This design was run with a modified .lib file in place of the original IHP SG13G2 PDK's. Gate delays, capacitances and power were changed (see the excerpt below), so these are not the results of the original IHP SG13G2. The PDK's .lef, .gds and wire RC files are unchanged.

--- config.mk ---
export PLATFORM = ihp-sg13g2
export DESIGN_NAME = cacheline_adaptor
export DESIGN_NICKNAME = d
export VERILOG_FILES = /design/src/rtl/cacheline_adaptor.sv
export SDC_FILE = /design/constraint.sdc
export NUM_CORES = 1
export LEC_CHECK = 0
export BUFFER_PORTS_ARGS = -buffer_cell sg13g2_buf_1
export CAP_MARGIN = 20
export CORE_ASPECT_RATIO = 1.25
export CORE_MARGIN = 18
export CORE_UTILIZATION = 53
export CTS_CLUSTER_SIZE = 7
export DETAILED_ROUTE_END_ITERATION = 10
export LIB_FILES = /design/modified/sg13g2_stdcell_typ_1p20V_25C.lib
export PLACE_DENSITY = 0.82
export SYNTH_ARGS = -nofsm -noshare
export SYNTH_HDL_FRONTEND = slang
export SYNTH_SLANG_ARGS = --single-unit
--- constraint.sdc ---
create_clock -name clk -period 2.1 [get_ports clk]
set_input_delay 0.42 -clock clk [delete_from_list [all_inputs] [get_ports clk]]
set_output_delay 0.42 -clock clk [all_outputs]
set_load 0.005 [all_outputs]
--- src/rtl/cacheline_adaptor.sv ---
// Cache line <-> memory burst adaptor: one line request becomes BEATS narrow beats.
// Latency: read_o/write_o one cycle after acceptance; resp_o the cycle after the last beat.
// Backpressure: memory paces beats with resp_i (gaps allowed); cache waits for resp_o.
module cacheline_adaptor #(
    parameter int LINE_WIDTH  = 256,
    parameter int BURST_WIDTH = 64,
    parameter int ADDR_WIDTH  = 32
) (
    input  logic                   clk,
    input  logic                   rst,
    input  logic [LINE_WIDTH-1:0]  line_i,
    output logic [LINE_WIDTH-1:0]  line_o,
    input  logic [ADDR_WIDTH-1:0]  address_i,
    input  logic                   read_i,
    input  logic                   write_i,
    output logic                   resp_o,
    input  logic [BURST_WIDTH-1:0] burst_i,
    output logic [BURST_WIDTH-1:0] burst_o,
    output logic [ADDR_WIDTH-1:0]  address_o,
    output logic                   read_o,
    output logic                   write_o,
    input  logic                   resp_i
);

    localparam int BEATS  = LINE_WIDTH / BURST_WIDTH;
    localparam int OFFSET = $clog2(LINE_WIDTH / 8);
    localparam int CW     = $clog2(BEATS);
    localparam logic [CW-1:0] LAST_BEAT = CW'(BEATS - 1);
    localparam logic [ADDR_WIDTH-1:0] ADDR_MASK = ~(ADDR_WIDTH'((64'd1 << OFFSET) - 64'd1));

    typedef enum logic [1:0] {
        IDLE = 2'd0,
        RD   = 2'd1,
        WR   = 2'd2,
        DONE = 2'd3
    } state_t;

    state_t                  state;
    state_t                  state_nxt;
    logic [CW-1:0]           count;
    logic [LINE_WIDTH-1:0]   wr_line;
    logic [ADDR_WIDTH-1:0]   addr_q;
    logic                    accept_rd;
    logic                    accept_wr;
    logic                    beat;

    always_comb begin
        state_nxt = state;
        accept_rd = 1'b0;
        accept_wr = 1'b0;
        beat      = 1'b0;
        case (state)
            IDLE: begin
                // A pending writeback must leave before the fill that replaces it.
                if (write_i) begin
                    accept_wr = 1'b1;
                    state_nxt = WR;
                end else if (read_i) begin
                    accept_rd = 1'b1;
                    state_nxt = RD;
                end
            end
            RD, WR: begin
                if (resp_i) begin
                    beat = 1'b1;
                    if (count == LAST_BEAT) begin
                        state_nxt = DONE;
                    end
                end
            end
            DONE: begin
                state_nxt = IDLE;
            end
            default: begin
                state_nxt = IDLE;
            end
        endcase
    end

    always_ff @(posedge clk or negedge rst) begin
        if (!rst) begin
            state <= IDLE;
        end else begin
            state <= state_nxt;
        end
    end

    always_ff @(posedge clk or negedge rst) begin
        if (!rst) begin
            count   <= '0;
            addr_q  <= '0;
            wr_line <= '0;
            line_o  <= '0;
        end else begin
            if (accept_rd || accept_wr) begin
                count  <= '0;
                addr_q <= address_i;
            end else if (beat) begin
                // Wraps to zero on the last beat, which is unused until the next acceptance.
                count <= count + 1'b1;
            end
            if (accept_wr) begin
                wr_line <= line_i;
            end
            if (beat && (state == RD)) begin
                line_o[int'(count)*BURST_WIDTH +: BURST_WIDTH] <= burst_i;
            end
        end
    end

    assign read_o    = (state == RD);
    assign write_o   = (state == WR);
    assign resp_o    = (state == DONE);
    assign address_o = addr_q & ADDR_MASK;
    assign burst_o   = (state == WR) ? wr_line[int'(count)*BURST_WIDTH +: BURST_WIDTH]
                                     : '0;

endmodule

--- ihp-sg13g2_excerpts/config.mk ---
# Some lines of ihp-sg13g2/config.mk
# The design's config.mk overrides what is set with ?=.
export DONT_USE_CELLS += \
sg13g2_lgcp_1 \
sg13g2_sighold \
sg13g2_slgcp_1 \
sg13g2_dfrbp_2
export CORE_MARGIN ?= 17.5
export PLACE_DENSITY ?= 0.65
export MIN_ROUTING_LAYER    ?= Metal2
export MAX_ROUTING_LAYER    ?= Metal5
--- ihp-sg13g2_excerpts/tech.lef ---
# Some lines of ihp-sg13g2/lef/sg13g2_tech.lef
LAYER Metal1
  TYPE ROUTING ;
  DIRECTION HORIZONTAL ;
  PITCH 0.42 ;
  WIDTH 0.16 ;
END Metal1
LAYER Metal2
  TYPE ROUTING ;
  DIRECTION VERTICAL ;
  PITCH 0.48 ;
  WIDTH 0.20 ;
END Metal2
LAYER Metal3
  TYPE ROUTING ;
  DIRECTION HORIZONTAL ;
  PITCH 0.42 ;
  WIDTH 0.20 ;
END Metal3
LAYER Metal4
  TYPE ROUTING ;
  DIRECTION VERTICAL ;
  PITCH 0.48 ;
  WIDTH 0.20 ;
END Metal4
LAYER Metal5
  TYPE ROUTING ;
  DIRECTION HORIZONTAL ;
  PITCH 0.42 ;
  WIDTH 0.20 ;
END Metal5
# Some lines of ihp-sg13g2/lef/sg13g2_stdcell.lef
SITE CoreSite
  CLASS CORE ;
  SIZE 0.48 BY 3.78 ;
END CoreSite
--- ihp-sg13g2_excerpts/setRC.tcl ---
# Some lines of ihp-sg13g2/setRC.tcl
# Resistance in kohm and capacitance in pF, per um of wire. Final timing uses extracted values instead.
set_layer_rc -layer Metal2 -resistance 2.53519E-03 -capacitance 1.69121E-04
set_layer_rc -layer Metal3 -resistance 1.54329E-03 -capacitance 1.82832E-04
set_layer_rc -layer Metal4 -resistance 6.31424E-04 -capacitance 1.66454E-04
set_layer_rc -layer Metal5 -resistance 6.84051E-04 -capacitance 8.57431E-05
set_wire_rc -signal -resistance 2.07259E-03 -capacitance 1.73072E-04
set_wire_rc -clock -resistance 2.48603E-03 -capacitance 1.44812E-04
--- ihp-sg13g2_excerpts/modified/cells.lib ---
/* modified .lib: these are not the original PDK's values */
/* Excerpt of the modified library that the flow read. Cells: for some kinds of gate, the type with
   the most total area after synthesis of the first run. It also covers part of the worst setup path
   after synthesis of the first run. Delay tables are given for some arcs of that path, cut to the
   rows and columns near its slews and loads. Of an arc's conditions, only those that set its delay
   on the path are kept. The other tables are samples, cut to their first index points. Other cells,
   attributes and tables are omitted. */
/* /design/modified/sg13g2_stdcell_typ_1p20V_25C.lib (modified) */
library (sg13g2_stdcell_typ_1p20V_25C) {
  delay_model : table_lookup;
  capacitive_load_unit (1,pf);
  leakage_power_unit : "1pW";
  time_unit : "1ns";
  voltage_unit : "1V";
  nom_voltage : 1.2;
  power_lut_template (POWER_7x7ds1) {
    variable_1 : input_transition_time;
    variable_2 : total_output_net_capacitance;
  }
  lu_table_template (TIMING_DELAY_7x7ds1) {
    variable_1 : input_net_transition;
    variable_2 : total_output_net_capacitance;
  }
  power_lut_template (passive_POWER_7x1ds1) {
    variable_1 : input_transition_time;
  }
  cell (sg13g2_a21oi_1) {
    area : 9.072;
    cell_leakage_power : 75.5548;
    pin (Y) {
      direction : "output";
      function : "!((A1*A2)+B1)";
      timing () {
        related_pin : "A1";
        timing_sense : negative_unate;
        timing_type : combinational;
        cell_rise (TIMING_DELAY_7x7ds1) {
          index_1 ("0.0186, 0.0966");
          index_2 ("0.001, 0.0234");
          values ( \
            "0.0745872, 0.284138", \
            "0.11551, 0.335748" \
          );
        }
      }
    }
    pin (A1) {
      direction : "input";
      capacitance : 0.00334545;
      rise_capacitance : 0.00331437;
      fall_capacitance : 0.00337653;
    }
    pin (A2) {
      direction : "input";
      capacitance : 0.00338493;
      rise_capacitance : 0.00343636;
      fall_capacitance : 0.00333351;
    }
    pin (B1) {
      direction : "input";
      capacitance : 0.0031949;
      rise_capacitance : 0.00327317;
      fall_capacitance : 0.00311665;
    }
  }
  cell (sg13g2_and2_1) {
    area : 9.072;
    cell_leakage_power : 115.592;
    pin (X) {
      direction : "output";
      function : "(A*B)";
      timing () {
        related_pin : "B";
        timing_sense : positive_unate;
        timing_type : combinational;
        cell_fall (TIMING_DELAY_7x7ds1) {
          index_1 ("0.0186, 0.0966");
          index_2 ("0.001, 0.0234");
          values ( \
            "0.071276, 0.136839", \
            "0.112944, 0.17982" \
          );
        }
      }
    }
    pin (A) {
      direction : "input";
      capacitance : 0.00371214;
      rise_capacitance : 0.00371478;
      fall_capacitance : 0.00370948;
    }
    pin (B) {
      direction : "input";
      capacitance : 0.00370274;
      rise_capacitance : 0.00378067;
      fall_capacitance : 0.0036248;
    }
  }
  cell (sg13g2_buf_16) {
    area : 45.36;
    cell_leakage_power : 983.627;
    pin (X) {
      direction : "output";
      function : "A";
      internal_power () {
        related_pin : "A";
        rise_power (POWER_7x7ds1) {
          index_1 ("0.0186, 0.0966");
          index_2 ("0.001, 0.3744, 0.624");
          values ( \
            "0.0710501, 0.0790669, 0.0796013", \
            "0.0699328, 0.0754972, 0.0773439" \
          );
        }
      }
    }
    pin (A) {
      direction : "input";
      capacitance : 0.0243814;
      rise_capacitance : 0.0247902;
      fall_capacitance : 0.0239725;
    }
  }
  cell (sg13g2_buf_4) {
    area : 14.5152;
    pin (X) {
      direction : "output";
      function : "A";
      timing () {
        related_pin : "A";
        timing_sense : positive_unate;
        timing_type : combinational;
        cell_rise (TIMING_DELAY_7x7ds1) {
          index_1 ("0.0186, 0.0966");
          index_2 ("0.001, 0.0936, 0.156");
          values ( \
            "0.0999164, 0.206526, 0.268597", \
            "0.158712, 0.266989, 0.328737" \
          );
        }
      }
    }
    pin (A) {
      direction : "input";
      capacitance : 0.00529407;
      rise_capacitance : 0.00551866;
      fall_capacitance : 0.00506951;
    }
  }
  cell (sg13g2_dfrbpq_1) {
    area : 48.9888;
    cell_leakage_power : 602.409;
    pin (Q) {
      direction : "output";
      function : "IQ";
      timing () {
        related_pin : "CLK";
        timing_sense : non_unate;
        timing_type : rising_edge;
        cell_rise (TIMING_DELAY_7x7ds1) {
          index_1 ("0.0186, 0.0966");
          index_2 ("0.001, 0.0234");
          values ( \
            "0.161001, 0.228203", \
            "0.199699, 0.267493" \
          );
        }
      }
    }
    pin (CLK) {
      direction : "input";
      capacitance : 0.00276968;
      rise_capacitance : 0.00296935;
      fall_capacitance : 0.00253673;
      internal_power () {
        rise_power (passive_POWER_7x1ds1) {
          index_1 ("0.0186, 0.0966");
          values ( \
            "0.013698, 0.013219" \
          );
        }
      }
    }
    pin (D) {
      direction : "input";
      capacitance : 0.00141962;
      rise_capacitance : 0.00140953;
      fall_capacitance : 0.00142972;
    }
    pin (RESET_B) {
      direction : "input";
      capacitance : 0.00508666;
      rise_capacitance : 0.00509659;
      fall_capacitance : 0.00507838;
    }
    ff (IQ,IQN) {
      clear : "RESET_B'";
      clocked_on : "CLK";
      next_state : "D";
    }
  }
  cell (sg13g2_inv_1) {
    area : 5.4432;
    cell_leakage_power : 39.692;
    pin (Y) {
      direction : "output";
      function : "!(A)";
      timing () {
        related_pin : "A";
        timing_sense : negative_unate;
        timing_type : combinational;
        cell_rise (TIMING_DELAY_7x7ds1) {
          index_1 ("0.0186, 0.0966, 0.174");
          index_2 ("0.001, 0.0234, 0.039");
          values ( \
            "0.0335205, 0.138382, 0.208863", \
            "0.0649284, 0.207628, 0.280917", \
            "0.0806187, 0.262479, 0.344316" \
          );
        }
      }
    }
    pin (A) {
      direction : "input";
      capacitance : 0.00332624;
      rise_capacitance : 0.00338627;
      fall_capacitance : 0.00326622;
    }
  }
  cell (sg13g2_mux2_1) {
    area : 18.144;
    cell_leakage_power : 246.339;
    pin (X) {
      direction : "output";
      function : "(!S*A0)+(S*A1)";
      internal_power () {
        related_pin : "S";
        rise_power (POWER_7x7ds1) {
          index_1 ("0.0186, 0.0966, 0.174");
          index_2 ("0.001, 0.0234");
          values ( \
            "0.0102568, 0.0106868", \
            "0.0101535, 0.0105618", \
            "0.0101183, 0.0104465" \
          );
        }
      }
    }
    pin (A0) {
      direction : "input";
      capacitance : 0.00408741;
      rise_capacitance : 0.00414982;
      fall_capacitance : 0.00402498;
    }
    pin (A1) {
      direction : "input";
      capacitance : 0.00424038;
      rise_capacitance : 0.00430254;
      fall_capacitance : 0.00417821;
    }
    pin (S) {
      direction : "input";
      capacitance : 0.00742396;
      rise_capacitance : 0.00749199;
      fall_capacitance : 0.00735592;
    }
  }
  cell (sg13g2_mux4_1) {
    area : 38.1024;
    pin (X) {
      direction : "output";
      function : "(A0*(!S0*!S1))+(A1*(S0*!S1))+(A2*(!S0*S1))+(A3*(S0*S1))";
      timing () {
        related_pin : "S0";
        timing_sense : negative_unate;
        timing_type : combinational;
        when : "(A2 * !A3 * S1)";
        cell_fall (TIMING_DELAY_7x7ds1) {
          index_1 ("0.0966, 0.174");
          index_2 ("0.001, 0.0234");
          values ( \
            "0.403216, 0.542197", \
            "0.446658, 0.585488" \
          );
        }
      }
    }
    pin (A0) {
      direction : "input";
      capacitance : 0.00409013;
      rise_capacitance : 0.00415404;
      fall_capacitance : 0.00402621;
    }
    pin (A1) {
      direction : "input";
      capacitance : 0.00405682;
      rise_capacitance : 0.00411681;
      fall_capacitance : 0.00399684;
    }
    pin (A2) {
      direction : "input";
      capacitance : 0.00408814;
      rise_capacitance : 0.00414952;
      fall_capacitance : 0.00402677;
    }
    pin (A3) {
      direction : "input";
      capacitance : 0.00417893;
      rise_capacitance : 0.00423858;
      fall_capacitance : 0.00411926;
    }
    pin (S0) {
      direction : "input";
      capacitance : 0.0121257;
      rise_capacitance : 0.0144511;
      fall_capacitance : 0.00980034;
    }
    pin (S1) {
      direction : "input";
      capacitance : 0.00737653;
      rise_capacitance : 0.00745775;
      fall_capacitance : 0.00729532;
    }
  }
  cell (sg13g2_nand3b_1) {
    area : 12.7008;
    cell_leakage_power : 100.893;
    pin (Y) {
      direction : "output";
      function : "!(!A_N*B*C)";
      timing () {
        related_pin : "A_N";
        timing_sense : positive_unate;
        timing_type : combinational;
        cell_rise (TIMING_DELAY_7x7ds1) {
          index_1 ("0.0186, 0.0966, 0.174");
          index_2 ("0.001, 0.0234, 0.039");
          values ( \
            "0.0636932, 0.13862, 0.188885", \
            "0.102483, 0.178144, 0.228578", \
            "0.127116, 0.20329, 0.253792" \
          );
        }
      }
    }
    pin (A_N) {
      direction : "input";
      capacitance : 0.00331161;
      rise_capacitance : 0.00335625;
      fall_capacitance : 0.00326696;
    }
    pin (B) {
      direction : "input";
      capacitance : 0.0044299;
      rise_capacitance : 0.0045874;
      fall_capacitance : 0.0042724;
    }
    pin (C) {
      direction : "input";
      capacitance : 0.00445486;
      rise_capacitance : 0.00463561;
      fall_capacitance : 0.00427411;
    }
  }
  cell (sg13g2_nor3_2) {
    area : 16.3296;
    cell_leakage_power : 163.425;
    pin (Y) {
      direction : "output";
      function : "!(A+B+C)";
      timing () {
        related_pin : "A";
        timing_sense : negative_unate;
        timing_type : combinational;
        cell_rise (TIMING_DELAY_7x7ds1) {
          index_1 ("0.0186, 0.0966");
          index_2 ("0.001, 0.0468");
          values ( \
            "0.110316, 0.433731", \
            "0.149927, 0.476956" \
          );
        }
      }
    }
    pin (A) {
      direction : "input";
      capacitance : 0.00599008;
      rise_capacitance : 0.00592167;
      fall_capacitance : 0.00605849;
    }
    pin (B) {
      direction : "input";
      capacitance : 0.00598187;
      rise_capacitance : 0.00598016;
      fall_capacitance : 0.00598358;
    }
    pin (C) {
      direction : "input";
      capacitance : 0.00579472;
      rise_capacitance : 0.00597288;
      fall_capacitance : 0.00561656;
    }
  }
  cell (sg13g2_o21ai_1) {
    area : 9.072;
    cell_leakage_power : 151.968;
    pin (Y) {
      direction : "output";
      function : "!((A1+A2)*B1)";
      timing () {
        related_pin : "A1";
        timing_sense : negative_unate;
        timing_type : combinational;
        cell_rise (TIMING_DELAY_7x7ds1) {
          index_1 ("0.0186, 0.0966, 0.174");
          index_2 ("0.001, 0.0234");
          values ( \
            "0.0735256, 0.24599", \
            "0.104883, 0.281635", \
            "0.125272, 0.312142" \
          );
        }
      }
    }
    pin (A1) {
      direction : "input";
      capacitance : 0.00380985;
      rise_capacitance : 0.00391452;
      fall_capacitance : 0.00370518;
    }
    pin (A2) {
      direction : "input";
      capacitance : 0.00377488;
      rise_capacitance : 0.00398612;
      fall_capacitance : 0.00356364;
    }
    pin (B1) {
      direction : "input";
      capacitance : 0.00362688;
      rise_capacitance : 0.00372857;
      fall_capacitance : 0.00352519;
    }
  }
  cell (sg13g2_or3_1) {
    area : 12.7008;
    cell_leakage_power : 101.196;
    pin (X) {
      direction : "output";
      function : "(A+B+C)";
      timing () {
        related_pin : "A";
        timing_sense : positive_unate;
        timing_type : combinational;
        cell_rise (TIMING_DELAY_7x7ds1) {
          index_1 ("0.0186, 0.0966");
          index_2 ("0.001, 0.0234");
          values ( \
            "0.100062, 0.204905", \
            "0.163435, 0.268889" \
          );
        }
      }
    }
    pin (A) {
      direction : "input";
      capacitance : 0.00264611;
      rise_capacitance : 0.00265691;
      fall_capacitance : 0.00263533;
    }
    pin (B) {
      direction : "input";
      capacitance : 0.00257818;
      rise_capacitance : 0.00261567;
      fall_capacitance : 0.0025407;
    }
    pin (C) {
      direction : "input";
      capacitance : 0.00245114;
      rise_capacitance : 0.00254938;
      fall_capacitance : 0.00235292;
    }
  }
  cell (sg13g2_tielo) {
    area : 7.2576;
    cell_leakage_power : 40.4936;
    pin (L_LO) {
      direction : "output";
      function : "0";
    }
  }
  cell (sg13g2_xnor2_1) {
    area : 14.5152;
    cell_leakage_power : 212.296;
    pin (Y) {
      direction : "output";
      function : "!(A^B)";
      timing () {
        related_pin : "A";
        timing_sense : non_unate;
        timing_type : combinational;
        cell_rise (TIMING_DELAY_7x7ds1) {
          index_1 ("0.0186, 0.0966");
          index_2 ("0.001, 0.0234, 0.039");
          values ( \
            "0.0766985, 0.262845, 0.389649", \
            "0.115532, 0.308202, 0.435519" \
          );
        }
      }
    }
    pin (A) {
      direction : "input";
      capacitance : 0.00837647;
      rise_capacitance : 0.00842592;
      fall_capacitance : 0.00832701;
    }
    pin (B) {
      direction : "input";
      capacitance : 0.00758158;
      rise_capacitance : 0.00761332;
      fall_capacitance : 0.00754984;
    }
  }
}
Results with the modified .lib:
**Cells and area after synthesis of the first run, for the excerpt's cell types**

Cells by type:

| cell type | number | area (µm²) |
|---|---|---|
| dfrbpq_1 | 543 | 26600.9 |
| mux2_1 | 541 | 9815.9 |
| mux4_1 | 64 | 2438.6 |
| buf_16 | 41 | 1859.8 |
| and2_1 | 66 | 598.8 |
| buf_4 | 9 | 130.6 |
| nor3_2 | 3 | 49.0 |
| a21oi_1 | 3 | 27.2 |
| inv_1 | 4 | 21.8 |
| xnor2_1 | 1 | 14.5 |
| nand3b_1 | 1 | 12.7 |
| or3_1 | 1 | 12.7 |
| o21ai_1 | 1 | 9.1 |
| tielo | 1 | 7.3 |
| other types (12) | 54 | 782.0 |
| total | 1333 | 42380.7 |

**Cell delays on the worst setup path before layout of the first run**

Ideal clock, no wire load.

- Path type: flip-flop to output port
- Launch clock arrival: 0.0000 ns

Arcs:

| cell type | timing arc | transitions | slew at the input (ns) | fanout | load (pF) | arc delay (ns) |
|---|---|---|---|---|---|---|
| dfrbpq_1 | CLK -> Q | rise -> rise | 0.0000 | 1 | 0.0055 | 0.1653 |
| buf_4 | A -> X | rise -> rise | 0.0355 | 6 | 0.0289 | 0.1449 |
| buf_4 | A -> X | rise -> rise | 0.0651 | 10 | 0.1345 | 0.2832 |
| buf_8 | A -> X | rise -> rise | 0.2086 | 10 | 0.1445 | 0.2616 |
| mux4_1 | S0 -> X | rise -> fall | 0.1237 | 1 | 0.0036 | 0.4347 |
| and2_1 | B -> X | fall -> fall | 0.0724 | 1 | 0.0050 | 0.1119 |

- Arrival: 1.4016 ns
- Data required time: 1.6800 ns
- Slack: 0.2784 ns

Results with the modified .lib:
==> results.json, run 1 <==
{
  "ys_types": 26,
  "fin_worst_skew_ns": 0.0108,
  "syn2layout_area_growth_pct": 26.2,
  "ys_seq_area_share_pct": 62.8,
  "portBuffers": 701,
  "initial_core_util_pct": 53.5,
  "worstHoldPathCells": 2,
  "die_h_um": 352,
  "cp_data_required_time_ns": 1.68,
  "drv_fanout": 1,
  "setup-tns-final_ns": -13.75,
  "place.gp.congestion": 0.722,
  "first_pass_iters": 5,
  "nNetsFinal": 2690,
  "grt_pass1_vias": 16400,
  "worstSetupPathType": "flip-flop to primary output",
  "final_common_cell": "buf_1",
  "worstSetupStartpointType": "flip-flop",
  "r2r-end": "line_o[68]",
  "diodes": 0,
  "clk_pin_slew_ns": 0.04,
  "routed-via-count": 15100,
  "r2r_start": "count[0]",
  "rsz0062_at_grt": "yes",
  "cts_sinks": 543,
  "regArea_um2": 26600,
  "hold_path_end": "wr_line[59]",
  "vdd_drop_max_mv": 18.3,
  "min_period_ns": 2.39,
  "yosys_register_bits": 543,
  "syn-cell-area_um2": 42400,
  "grt_max_degree": 17,
  "cts_root_buf": "buf_16",
  "power_leakage_nw": 1700,
  "die_w_um": 289,
  "wirelength_um": 106000,
  "max_cap_viol_count": 0,
  "rows": 83,
  "ioPinCount": 712,
  "routedWlPerCell_um": 45.5,
  "antenna_found_initial": 0,
  "antenna_left": 0,
  "tightest_slew_ns": 0.441,
  "hold_viol": 0,
  "layout-drive-gt1-share_pct": 13.5,
  "violations": "max-fanout violations, negative setup slack",
  "drt_iter0_drc": 796,
  "place_worst_setup_slack_ns": -0.163,
  "postSynthAreaPerCell_um2": 31.8,
  "multi_input_area_um2": 13100,
  "cts_tree": "done",
  "crit_arrival_ns": 1.97,
  "vias_per_cell": 6.47,
  "fin_crit_sh_pct": 114,
  "syn_inst": 1333,
  "yosysWarnings": 1,
  "dp_hpwl_um": 81600,
  "drc": 0,
  "relSlewSlack_pct": 82.4,
  "dp.cells": 2214,
  "hp-class": "input pin to flip-flop",
  "final_util_pct": 67.5,
  "power.density_nw_per_um2": 923,
  "final_cells": 2334,
  "r2r_slack_ns": 0.08,
  "cts_buffers": 95,
  "overflow": 0,
  "track_usage_pct": 13.2,
  "hold_start": "line_i[59]",
  "status": "finished with violations",
  "core_um2": 79200,
  "die_area_um2": 102000,
  "end_kind": "primary output",
  "clk_latency_ns": 0.56,
  "cp_max_fo": 8,
  "drv_slew": 0,
  "fmax_ghz": 0.419,
  "cts_hold_buf": 0,
  "grt_first_pass_wirelength_um": 149000,
  "layout_common_cells": "buf_1 (796), mux2_1 (541), dfrbpq_1 (539), buf_16 (117), buf_2 (90)",
  "fin_ws_ns": -0.287,
  "num_tap_cells": 0,
  "clock_path_buffers": 3,
  "fill_cells": 2992,
  "setup_viol": 64,
  "cts_max_level": 4,
  "reg2reg_depth": 8
}
## metal layers
metal | vias to the layer above | routed length (µm) | global-route usage [%]
Metal5 | - | 152 | 0.0602
Metal4 | 10 | 1610 | 0.196
Metal3 | 307 | 55900 | 24.5
Metal2 | 7393 | 48500 | 28.4
Metal1 | 7381 | - | -
## through the flow
stage	instance area [µm²]	total power, W	hold WS, ns
finish	53500	0.0494	0.159
global route	53500	0.0506	0.0876
CTS	53200	0.0489	0.0860
detailed placement	48100	0.0379	0.406
global placement	48100	0.0376	0.405
floorplan	42400	0.0337	0.392
## critical path: stages, from the launching register on
cell and delay (ns):
dfrbpq_2 0.25, buf_16 0.17, buf_16 0.13, buf_16 0.14
mux4_1 0.44, and2_1 0.13, buf_2 0.13
## cells in the mapped netlist
library cell | n | share of area (%)
a22oi_1 | 1 | 0.026
nand4_1 | 1 | 0.026
mux2_1 | 541 | 23
a21oi_1 | 3 | 0.064
nor2b_1 | 2 | 0.043
nor3_1 | 1 | 0.021
nor2_2 | 2 | 0.051
nand2_1 | 1 | 0.017
mux4_1 | 64 | 5.8
tielo | 1 | 0.017
and2_1 | 66 | 1.4
buf_4 | 9 | 0.31
nor3_2 | 3 | 0.12
nand3b_1 | 1 | 0.030
buf_2 | 12 | 0.26
buf_1 | 10 | 0.17
or3_1 | 1 | 0.030
or2_1 | 1 | 0.021
nand2_2 | 1 | 0.026
buf_8 | 21 | 1.2
buf_16 | 41 | 4.4
inv_1 | 4 | 0.051
dfrbpq_1 | 543 | 63
o21ai_1 | 1 | 0.021
nor2_1 | 1 | 0.017
xnor2_1 | 1 | 0.034
## cell families (layout without fill, tap and decap cells)
family / Yosys count / after routing / synth area share [%]
muxes: 605 / 605 / 28.9
DFF: 543 / 543 / 62.8
buffers and inverters: 97 / 1094 / 6.34
and+or+nand+nor: 81 / 81 / 1.81
AOI/OAI and AO/OA: 5 / 5 / 0.111
other: 1 / 5 / 0.0171
xor gates and xnor gates: 1 / 1 / 0.0342
## power breakdown
group	internal, W	switching, W
clock	0.00648	0.00371
sequential	0.0250	0.00222
combinational	0.00726	0.00470
total	0.0387	0.0106
## sequential cells by signal (all words and copies together), names as in the netlist
signal and flops:
state 2, count 2, addr_q 27, wr_line 256
line_o 256
## timing repair
action | in CTS | in global routing
setup buffers | 9 | 15
cloned | 0 | 0
pin swaps | 27 | 13
endpoints found under the setup margin | 65 | 370
resized for setup | 91 | 36
## worst max-delay path by stage
stage             start          end  slack, ns  cells past startpoint
2_1_floorplan  count[0]  burst_o[14]       0.28                      5
3_3_place_gp     resp_i   line_o[81]      -0.05                      6
3_5_place_dp   state[1]  burst_o[40]      -0.16                      6
4_1_cts        count[0]  burst_o[38]      -0.39                      6
5_1_grt        count[0]  burst_o[38]      -0.45                      6
6_report       count[0]  burst_o[38]      -0.29                      6
## area by class of cell
| class | instances | area share, % |
|---|---|---|
| clock buffers | 97 | 8.23 |
| multi-input cells | 692 | 24.5 |
| inverters | 4 | 0.0441 |
| flip-flops and latches | 543 | 49.7 |
| repair buffers | 992 | 17.4 |
| tie cells | 5 | 0.0678 |
| clock inverters | 1 | 0.0136 |
(Power assumes the default switching activity.)
==> run 2, diff against run 1 <==
--- a/config.mk
+++ b/config.mk
@@ -7,13 +7,15 @@
 export LEC_CHECK = 0
 export BUFFER_PORTS_ARGS = -buffer_cell sg13g2_buf_1
 export CAP_MARGIN = 20
+export CELL_PAD_IN_SITES_DETAIL_PLACEMENT = 1
+export CELL_PAD_IN_SITES_GLOBAL_PLACEMENT = 1
 export CORE_ASPECT_RATIO = 1.25
-export CORE_MARGIN = 18
-export CORE_UTILIZATION = 53
+export CORE_MARGIN = 30
+export CORE_UTILIZATION = 45
 export CTS_CLUSTER_SIZE = 7
 export DETAILED_ROUTE_END_ITERATION = 10
 export LIB_FILES = /design/modified/sg13g2_stdcell_typ_1p20V_25C.lib
-export PLACE_DENSITY = 0.82
+export PLACE_DENSITY_LB_ADDON = 0.1
 export SYNTH_ARGS = -nofsm -noshare
 export SYNTH_HDL_FRONTEND = slang
 export SYNTH_SLANG_ARGS = --single-unit
Results with the modified .lib:
==> run 2 against run 1 <==
  * The run still ends with max-fanout violations, negative setup slack unresolved
  * Utilization fell by 10 points
  * Maximum frequency rose by 0.35%
  * Sequential share of layout area barely moved
  * Sequential power barely moved
  * Power fell by 0.52%
  * Non-clock buffer count fell by 10
  * Critical path depth did not move
  * Hold slack got worse by 0.0052 ns
  * Count of clock-buffer cells in the layout did not move
  * Critical path type unchanged
  * Critical endpoint is now burst_o[58]
  * Largest power group unchanged
==> results.json, run 2 (synthesis results as in run 1) <==
{
  "drv_slew": 0,
  "setup_viol": 67,
  "setup-tns-final_ns": -11.16,
  "cp.depth": 6,
  "crit_arrival_ns": 1.96,
  "tightest_slew_ns": 0.404,
  "power.density_nw_per_um2": 917,
  "end_kind": "primary output",
  "reg_top3": "line_o (256), wr_line (256), addr_q (27)",
  "drc": 0,
  "track_usage_pct": 10.4,
  "rsz0062_at_grt": "yes",
  "vdd_drop_max_mv": 16.6,
  "path_delay_family": "buffers and inverters",
  "final_cells": 2324,
  "die_h_um": 403,
  "dp_hpwl_um": 91500,
  "cts_tree": "done",
  "dp.cells": 2211,
  "grt_max_degree": 17,
  "initial_core_util_pct": 45.5,
  "r2r_slack_ns": -0.02,
  "slowest_delay_ns": 0.40,
  "nNetsFinal": 2680,
  "r2r_start": "count[0]",
  "status": "finished with violations",
  "routed-via-count": 14200,
  "hold_viol": 0,
  "hold_start": "address_i[20]",
  "first_pass_iters": 6,
  "hold_path_end": "addr_q[20]",
  "fin_ws_ns": -0.278,
  "layout_common_cells": "buf_1 (764), mux2_1 (541), dfrbpq_1 (539), buf_16 (117), buf_2 (109)",
  "relSlewSlack_pct": 83.9,
  "vias_per_cell": 6.12,
  "routedWlPerCell_um": 47.3,
  "fmax_ghz": 0.420,
  "drt_iter0_drc": 538,
  "layout-drive-gt1-share_pct": 14.6,
  "max_cap_viol_count": 0,
  "worstSetupStartpointType": "flip-flop",
  "cts_max_level": 4,
  "grt_first_pass_wirelength_um": 153000,
  "overflow": 0,
  "antenna_left": 0,
  "place_worst_setup_slack_ns": -0.118,
  "core_um2": 93200,
  "cp_slowest_cell": "mux4_1",
  "hp-class": "input pin to flip-flop",
  "cp_data_required_time_ns": 1.68,
  "rows": 90,
  "worstSetupPathType": "flip-flop to primary output",
  "fill_cells": 5131,
  "final_common_cell": "buf_1",
  "antenna_found_initial": 1,
  "drv_fanout": 1,
  "place.gp.congestion": 0.646,
  "fin_crit_sh_pct": 113,
  "cp.buffers_inverters": 4,
  "wirelength_um": 110000,
  "grt_pass1_vias": 16600,
  "cts_root_buf": "buf_16",
  "ioPinCount": 712,
  "syn2layout_area_growth_pct": 26.3,
  "cp_max_fo": 8,
  "power_leakage_nw": 2130,
  "crit_top_cell": "buf_16",
  "fin_worst_skew_ns": 0.0130,
  "diodes": 0,
  "cts_sinks": 543,
  "cp_cell_sequence": "buf_8 -> buf_16 -> buf_16 -> mux4_1 -> and2_1 -> buf_2",
  "clock_path_buffers": 3,
  "clk_pin_slew_ns": 0.04,
  "cts_hold_buf": 0,
  "cts_buffers": 95,
  "clk_latency_ns": 0.56,
  "violations": "max-fanout violations, negative setup slack",
  "r2r-end": "line_o[113]",
  "portBuffers": 701,
  "num_tap_cells": 0,
  "worstHoldPathCells": 2,
  "die_area_um2": 135000,
  "die_w_um": 334,
  "reg2reg_depth": 8,
  "min_period_ns": 2.38
}
==> run 2: cell types whose count changed in the layout (fill, tap and decap cells not counted) <==
| cell | before | now |
|---|---|---|
| buf_1 | 796 | 764 |
| and2_1 | 57 | 54 |
| buf_2 | 90 | 109 |
| buf_8 | 62 | 67 |
| and2_2 | 9 | 12 |
| buf_4 | 24 | 22 |
==> run 2: final cells by class <==
| type | instances | area [µm²] | share of cell area (%) |
|---|---|---|---|
| inverter | 4 | 23.6 | 0.0441 |
| multi-input combinational | 692 | 13100 | 24.5 |
| tie | 5 | 36.3 | 0.0678 |
| clock inverter | 1 | 7.26 | 0.0136 |
| clock buffer | 97 | 4400 | 8.22 |
| timing repair buffer | 982 | 9340 | 17.5 |
| sequential | 543 | 26600 | 49.7 |
==> run 2: power by group <==
part	switching (W)	internal, W	total (W)
clock network	0.00369	0.00648	0.0102
registers	0.00199	0.0250	0.0270
logic	0.00467	0.00730	0.0120
==> run 2: per-layer routing <==
metal	wire length (µm)	track usage, %	vias up
Metal1	-	-	7340
Metal2	48200	20.7	6822
Metal3	61500	20.8	56
Metal4	309	0	2
Metal5	7	0	-
==> run 2: worst max-delay path by stage <==
| stage | from | endpoint |
|---|---|---|
| finish | count[0] | burst_o[58] |
| global route | count[0] | burst_o[58] |
| CTS | count[0] | burst_o[55] |
| detailed placement | resp_i | line_o[138] |
| global placement | resp_i | line_o[141] |
| floorplan | count[0] | burst_o[14] |
==> run 2: repair_timing <==
action                                  in CTS  in global routing
endpoints found under the setup margin      68                214
setup buffers                                8                  7
pin swaps                                    5                 27
gates resized for setup                     55                 86
cloned                                       0                  0
==> run 2: through the flow <==
stage	hold slack (ns)	total power (W)	util, %	cell area [µm²]
4_1_cts	0.0574	0.0488	56.9	53000
3_3_place_gp	0.405	0.0380	51.7	48200
5_1_grt	0.0513	0.0507	57.4	53500
2_1_floorplan	0.392	0.0337	-	42400
6_report	0.153	0.0491	57.4	53500
3_5_place_dp	0.408	0.0382	51.7	48200
==> run 3, diff against run 2 <==
==> config.mk (replaced) <==
export PLATFORM = ihp-sg13g2
export DESIGN_NAME = cacheline_adaptor
export DESIGN_NICKNAME = d
export VERILOG_FILES = /design/src/rtl/cacheline_adaptor.sv
export SDC_FILE = /design/constraint.sdc
export NUM_CORES = 1
export LEC_CHECK = 0
export BUFFER_PORTS_ARGS = -buffer_cell sg13g2_buf_1
export CAP_MARGIN = 20
export CORE_ASPECT_RATIO = 1.25
export CORE_MARGIN = 20
export CORE_UTILIZATION = 53
export CTS_CLUSTER_SIZE = 7
export DETAILED_ROUTE_END_ITERATION = 10
export LIB_FILES = /design/modified/sg13g2_stdcell_typ_1p20V_25C.lib
export MAX_ROUTING_LAYER = Metal4
export PLACE_DENSITY = 0.82
export SYNTH_ARGS = -nofsm -noshare
export SYNTH_HDL_FRONTEND = slang
export SYNTH_SLANG_ARGS = --single-unit
Results with the modified .lib:
==> run 3 against run 2 <==
  * The run still ends with max-fanout violations, negative setup slack unresolved
  * Combinational power down 3%
  * Sequential power is essentially flat
  * Global-route usage up 7.6 points
  * Die area decreased by 23%
  * Critical path type unchanged
  * Largest cell class unchanged
==> results.json, run 3 (synthesis results as in run 1) <==
{
  "hp-class": "input pin to flip-flop",
  "switching_share_pct": 21.6,
  "grt_first_pass_wirelength_um": 151000,
  "p_sw_w": 0.0106,
  "worstHoldPathCells": 2,
  "layout-drive-gt1-share_pct": 12.4,
  "cts_sinks": 543,
  "min_period_ns": 2.37,
  "drc": 0,
  "hold_path_end": "wr_line[16]",
  "max_cap_viol_count": 0,
  "cts_hold_buf": 0,
  "core_um2": 78300,
  "fill_cells": 2911,
  "relSlewSlack_pct": 82.9,
  "setup-tns-final_ns": -11.16,
  "dp_hpwl_um": 81800,
  "drv_slew": 0,
  "final_area_um2": 53300,
  "num_tap_cells": 0,
  "nNetsFinal": 2695,
  "clock_path_buffers": 3,
  "rsz0062_at_grt": "yes",
  "hold_start": "line_i[16]",
  "hold_viol": 0,
  "clk_latency_ns": 0.56,
  "die_h_um": 356,
  "rows": 82,
  "die_w_um": 293,
  "tightest_slew_ns": 0.430,
  "cts_buffers": 95,
  "fin_crit_sh_pct": 113,
  "routedLengthmetal2_um": 49900,
  "violations": "max-fanout violations, negative setup slack",
  "cts_max_level": 4,
  "r2r_slack_ns": 0.06,
  "wirelength_um": 108000,
  "grt_pass1_vias": 16600,
  "metal3_length_um": 56000,
  "fmax_ghz": 0.422,
  "grt_max_degree": 17,
  "overflow": 0,
  "reg_top3": "line_o (256), wr_line (256), addr_q (27)",
  "status": "finished with violations",
  "routedWlPerCell_um": 46.4,
  "fin_worst_skew_ns": 0.0154,
  "cts_tree": "done",
  "vdd_drop_max_mv": 13.0,
  "end_kind": "primary output",
  "track_usage_pct": 18.0,
  "antenna_found_initial": 1,
  "p_clk_share_pct": 20.8,
  "vias_per_cell": 6.50,
  "initial_core_util_pct": 54.2,
  "reg2reg_depth": 9,
  "clk_pin_slew_ns": 0.04,
  "crit_arrival_ns": 1.95,
  "r2r-end": "wr_line[192]",
  "setup_viol": 63,
  "hold_slack_ns": 0.156,
  "maxUsedRoutingLayer": "Metal4",
  "power_leakage_nw": 1660,
  "intPower_w": 0.0384,
  "die_area_um2": 104000,
  "antenna_left": 0,
  "final_common_cell": "buf_1",
  "drt_iter0_drc": 893,
  "drv_fanout": 1,
  "dp.cells": 2221,
  "cp_data_required_time_ns": 1.68,
  "place_area_um2": 48200,
  "power.density_nw_per_um2": 919,
  "worstSetupStartpointType": "flip-flop",
  "fin_ws_ns": -0.269,
  "portBuffers": 701,
  "cp_max_fo": 8,
  "first_pass_iters": 4,
  "layout_common_cells": "buf_1 (827), mux2_1 (541), dfrbpq_1 (539), buf_16 (110), buf_8 (72)",
  "syn2layout_area_growth_pct": 25.9,
  "routed-via-count": 15200,
  "final_cells": 2340,
  "final_util_pct": 68.2,
  "r2r_start": "state[1]",
  "pwr-share-seq_pct": 55.6,
  "worstSetupPathType": "flip-flop to primary output",
  "place.gp.congestion": 0.863,
  "ioPinCount": 712,
  "cts_root_buf": "buf_16",
  "route.metal4.wl_um": 2530,
  "comb_power_share_pct": 23.6
}
-- run 3: critical path, stage by stage (launching register included) --
cell and delay [ns]:
dfrbpq_2 0.26, buf_16 0.18, buf_16 0.15, buf_16 0.12, mux4_1 0.40, and2_1 0.14, buf_2 0.13
-- run 3: area by class of cell --
| cell class | count | area (µm²) | share of cell area (%) |
|---|---|---|---|
| Sequential cell | 543 | 26600 | 49.9 |
| Clock buffer | 97 | 4400 | 8.25 |
| Antenna cell | 1 | 5.44 | 0.0102 |
| Timing Repair Buffer | 997 | 9160 | 17.2 |
| Clock inverter | 1 | 7.26 | 0.0136 |
| Tie cell | 5 | 36.3 | 0.0680 |
| Multi-Input combinational cell | 692 | 13100 | 24.6 |
| Inverter | 4 | 23.6 | 0.0442 |
-- run 3: what timing repair did --
action	CTS	global route
setup buffers	9	13
pin swaps	15	15
setup endpoints to repair	86	141
gates resized for setup	49	53
-- run 3: power groups by stage --
stage	clock [W]	sequential, W	combinational (W)
6_report	0.0102	0.0273	0.0116
5_1_grt	0.0106	0.0275	0.0122
4_1_cts	0.0102	0.0272	0.0113
3_5_place_dp	0	0.0273	0.0107
3_3_place_gp	0	0.0271	0.0105
2_1_floorplan	0	0.0266	0.00717
-- run 3: routing by layer --
layer   GRT usage (%)  vias to the layer above
Metal1              -                     7386
Metal2           28.3                     7483
Metal3           23.8                      333
Metal4          0.453                        0
Metal5              -                        -
-- run 3: worst max path at each step --
stage / slack [ns] / startpoint / cells after the start / to
after floorplan: 0.28 / count[0] / 5 / burst_o[14]
after global placement: -0.02 / resp_i / 7 / line_o[217]
after detailed placement: -0.47 / resp_i / 9 / line_o[28]
after CTS: -0.34 / count[0] / 5 / burst_o[55]
after global routing: -0.43 / count[0] / 6 / burst_o[32]
final: -0.27 / count[0] / 6 / burst_o[31]
-- run 3: through the flow --
stage	setup WS, ns	total power, W
global route	-0.427	0.0503
finish	-0.269	0.0490
floorplan	0.278	0.0337
global placement	-0.0230	0.0376
CTS	-0.336	0.0487
detailed placement	-0.473	0.0380
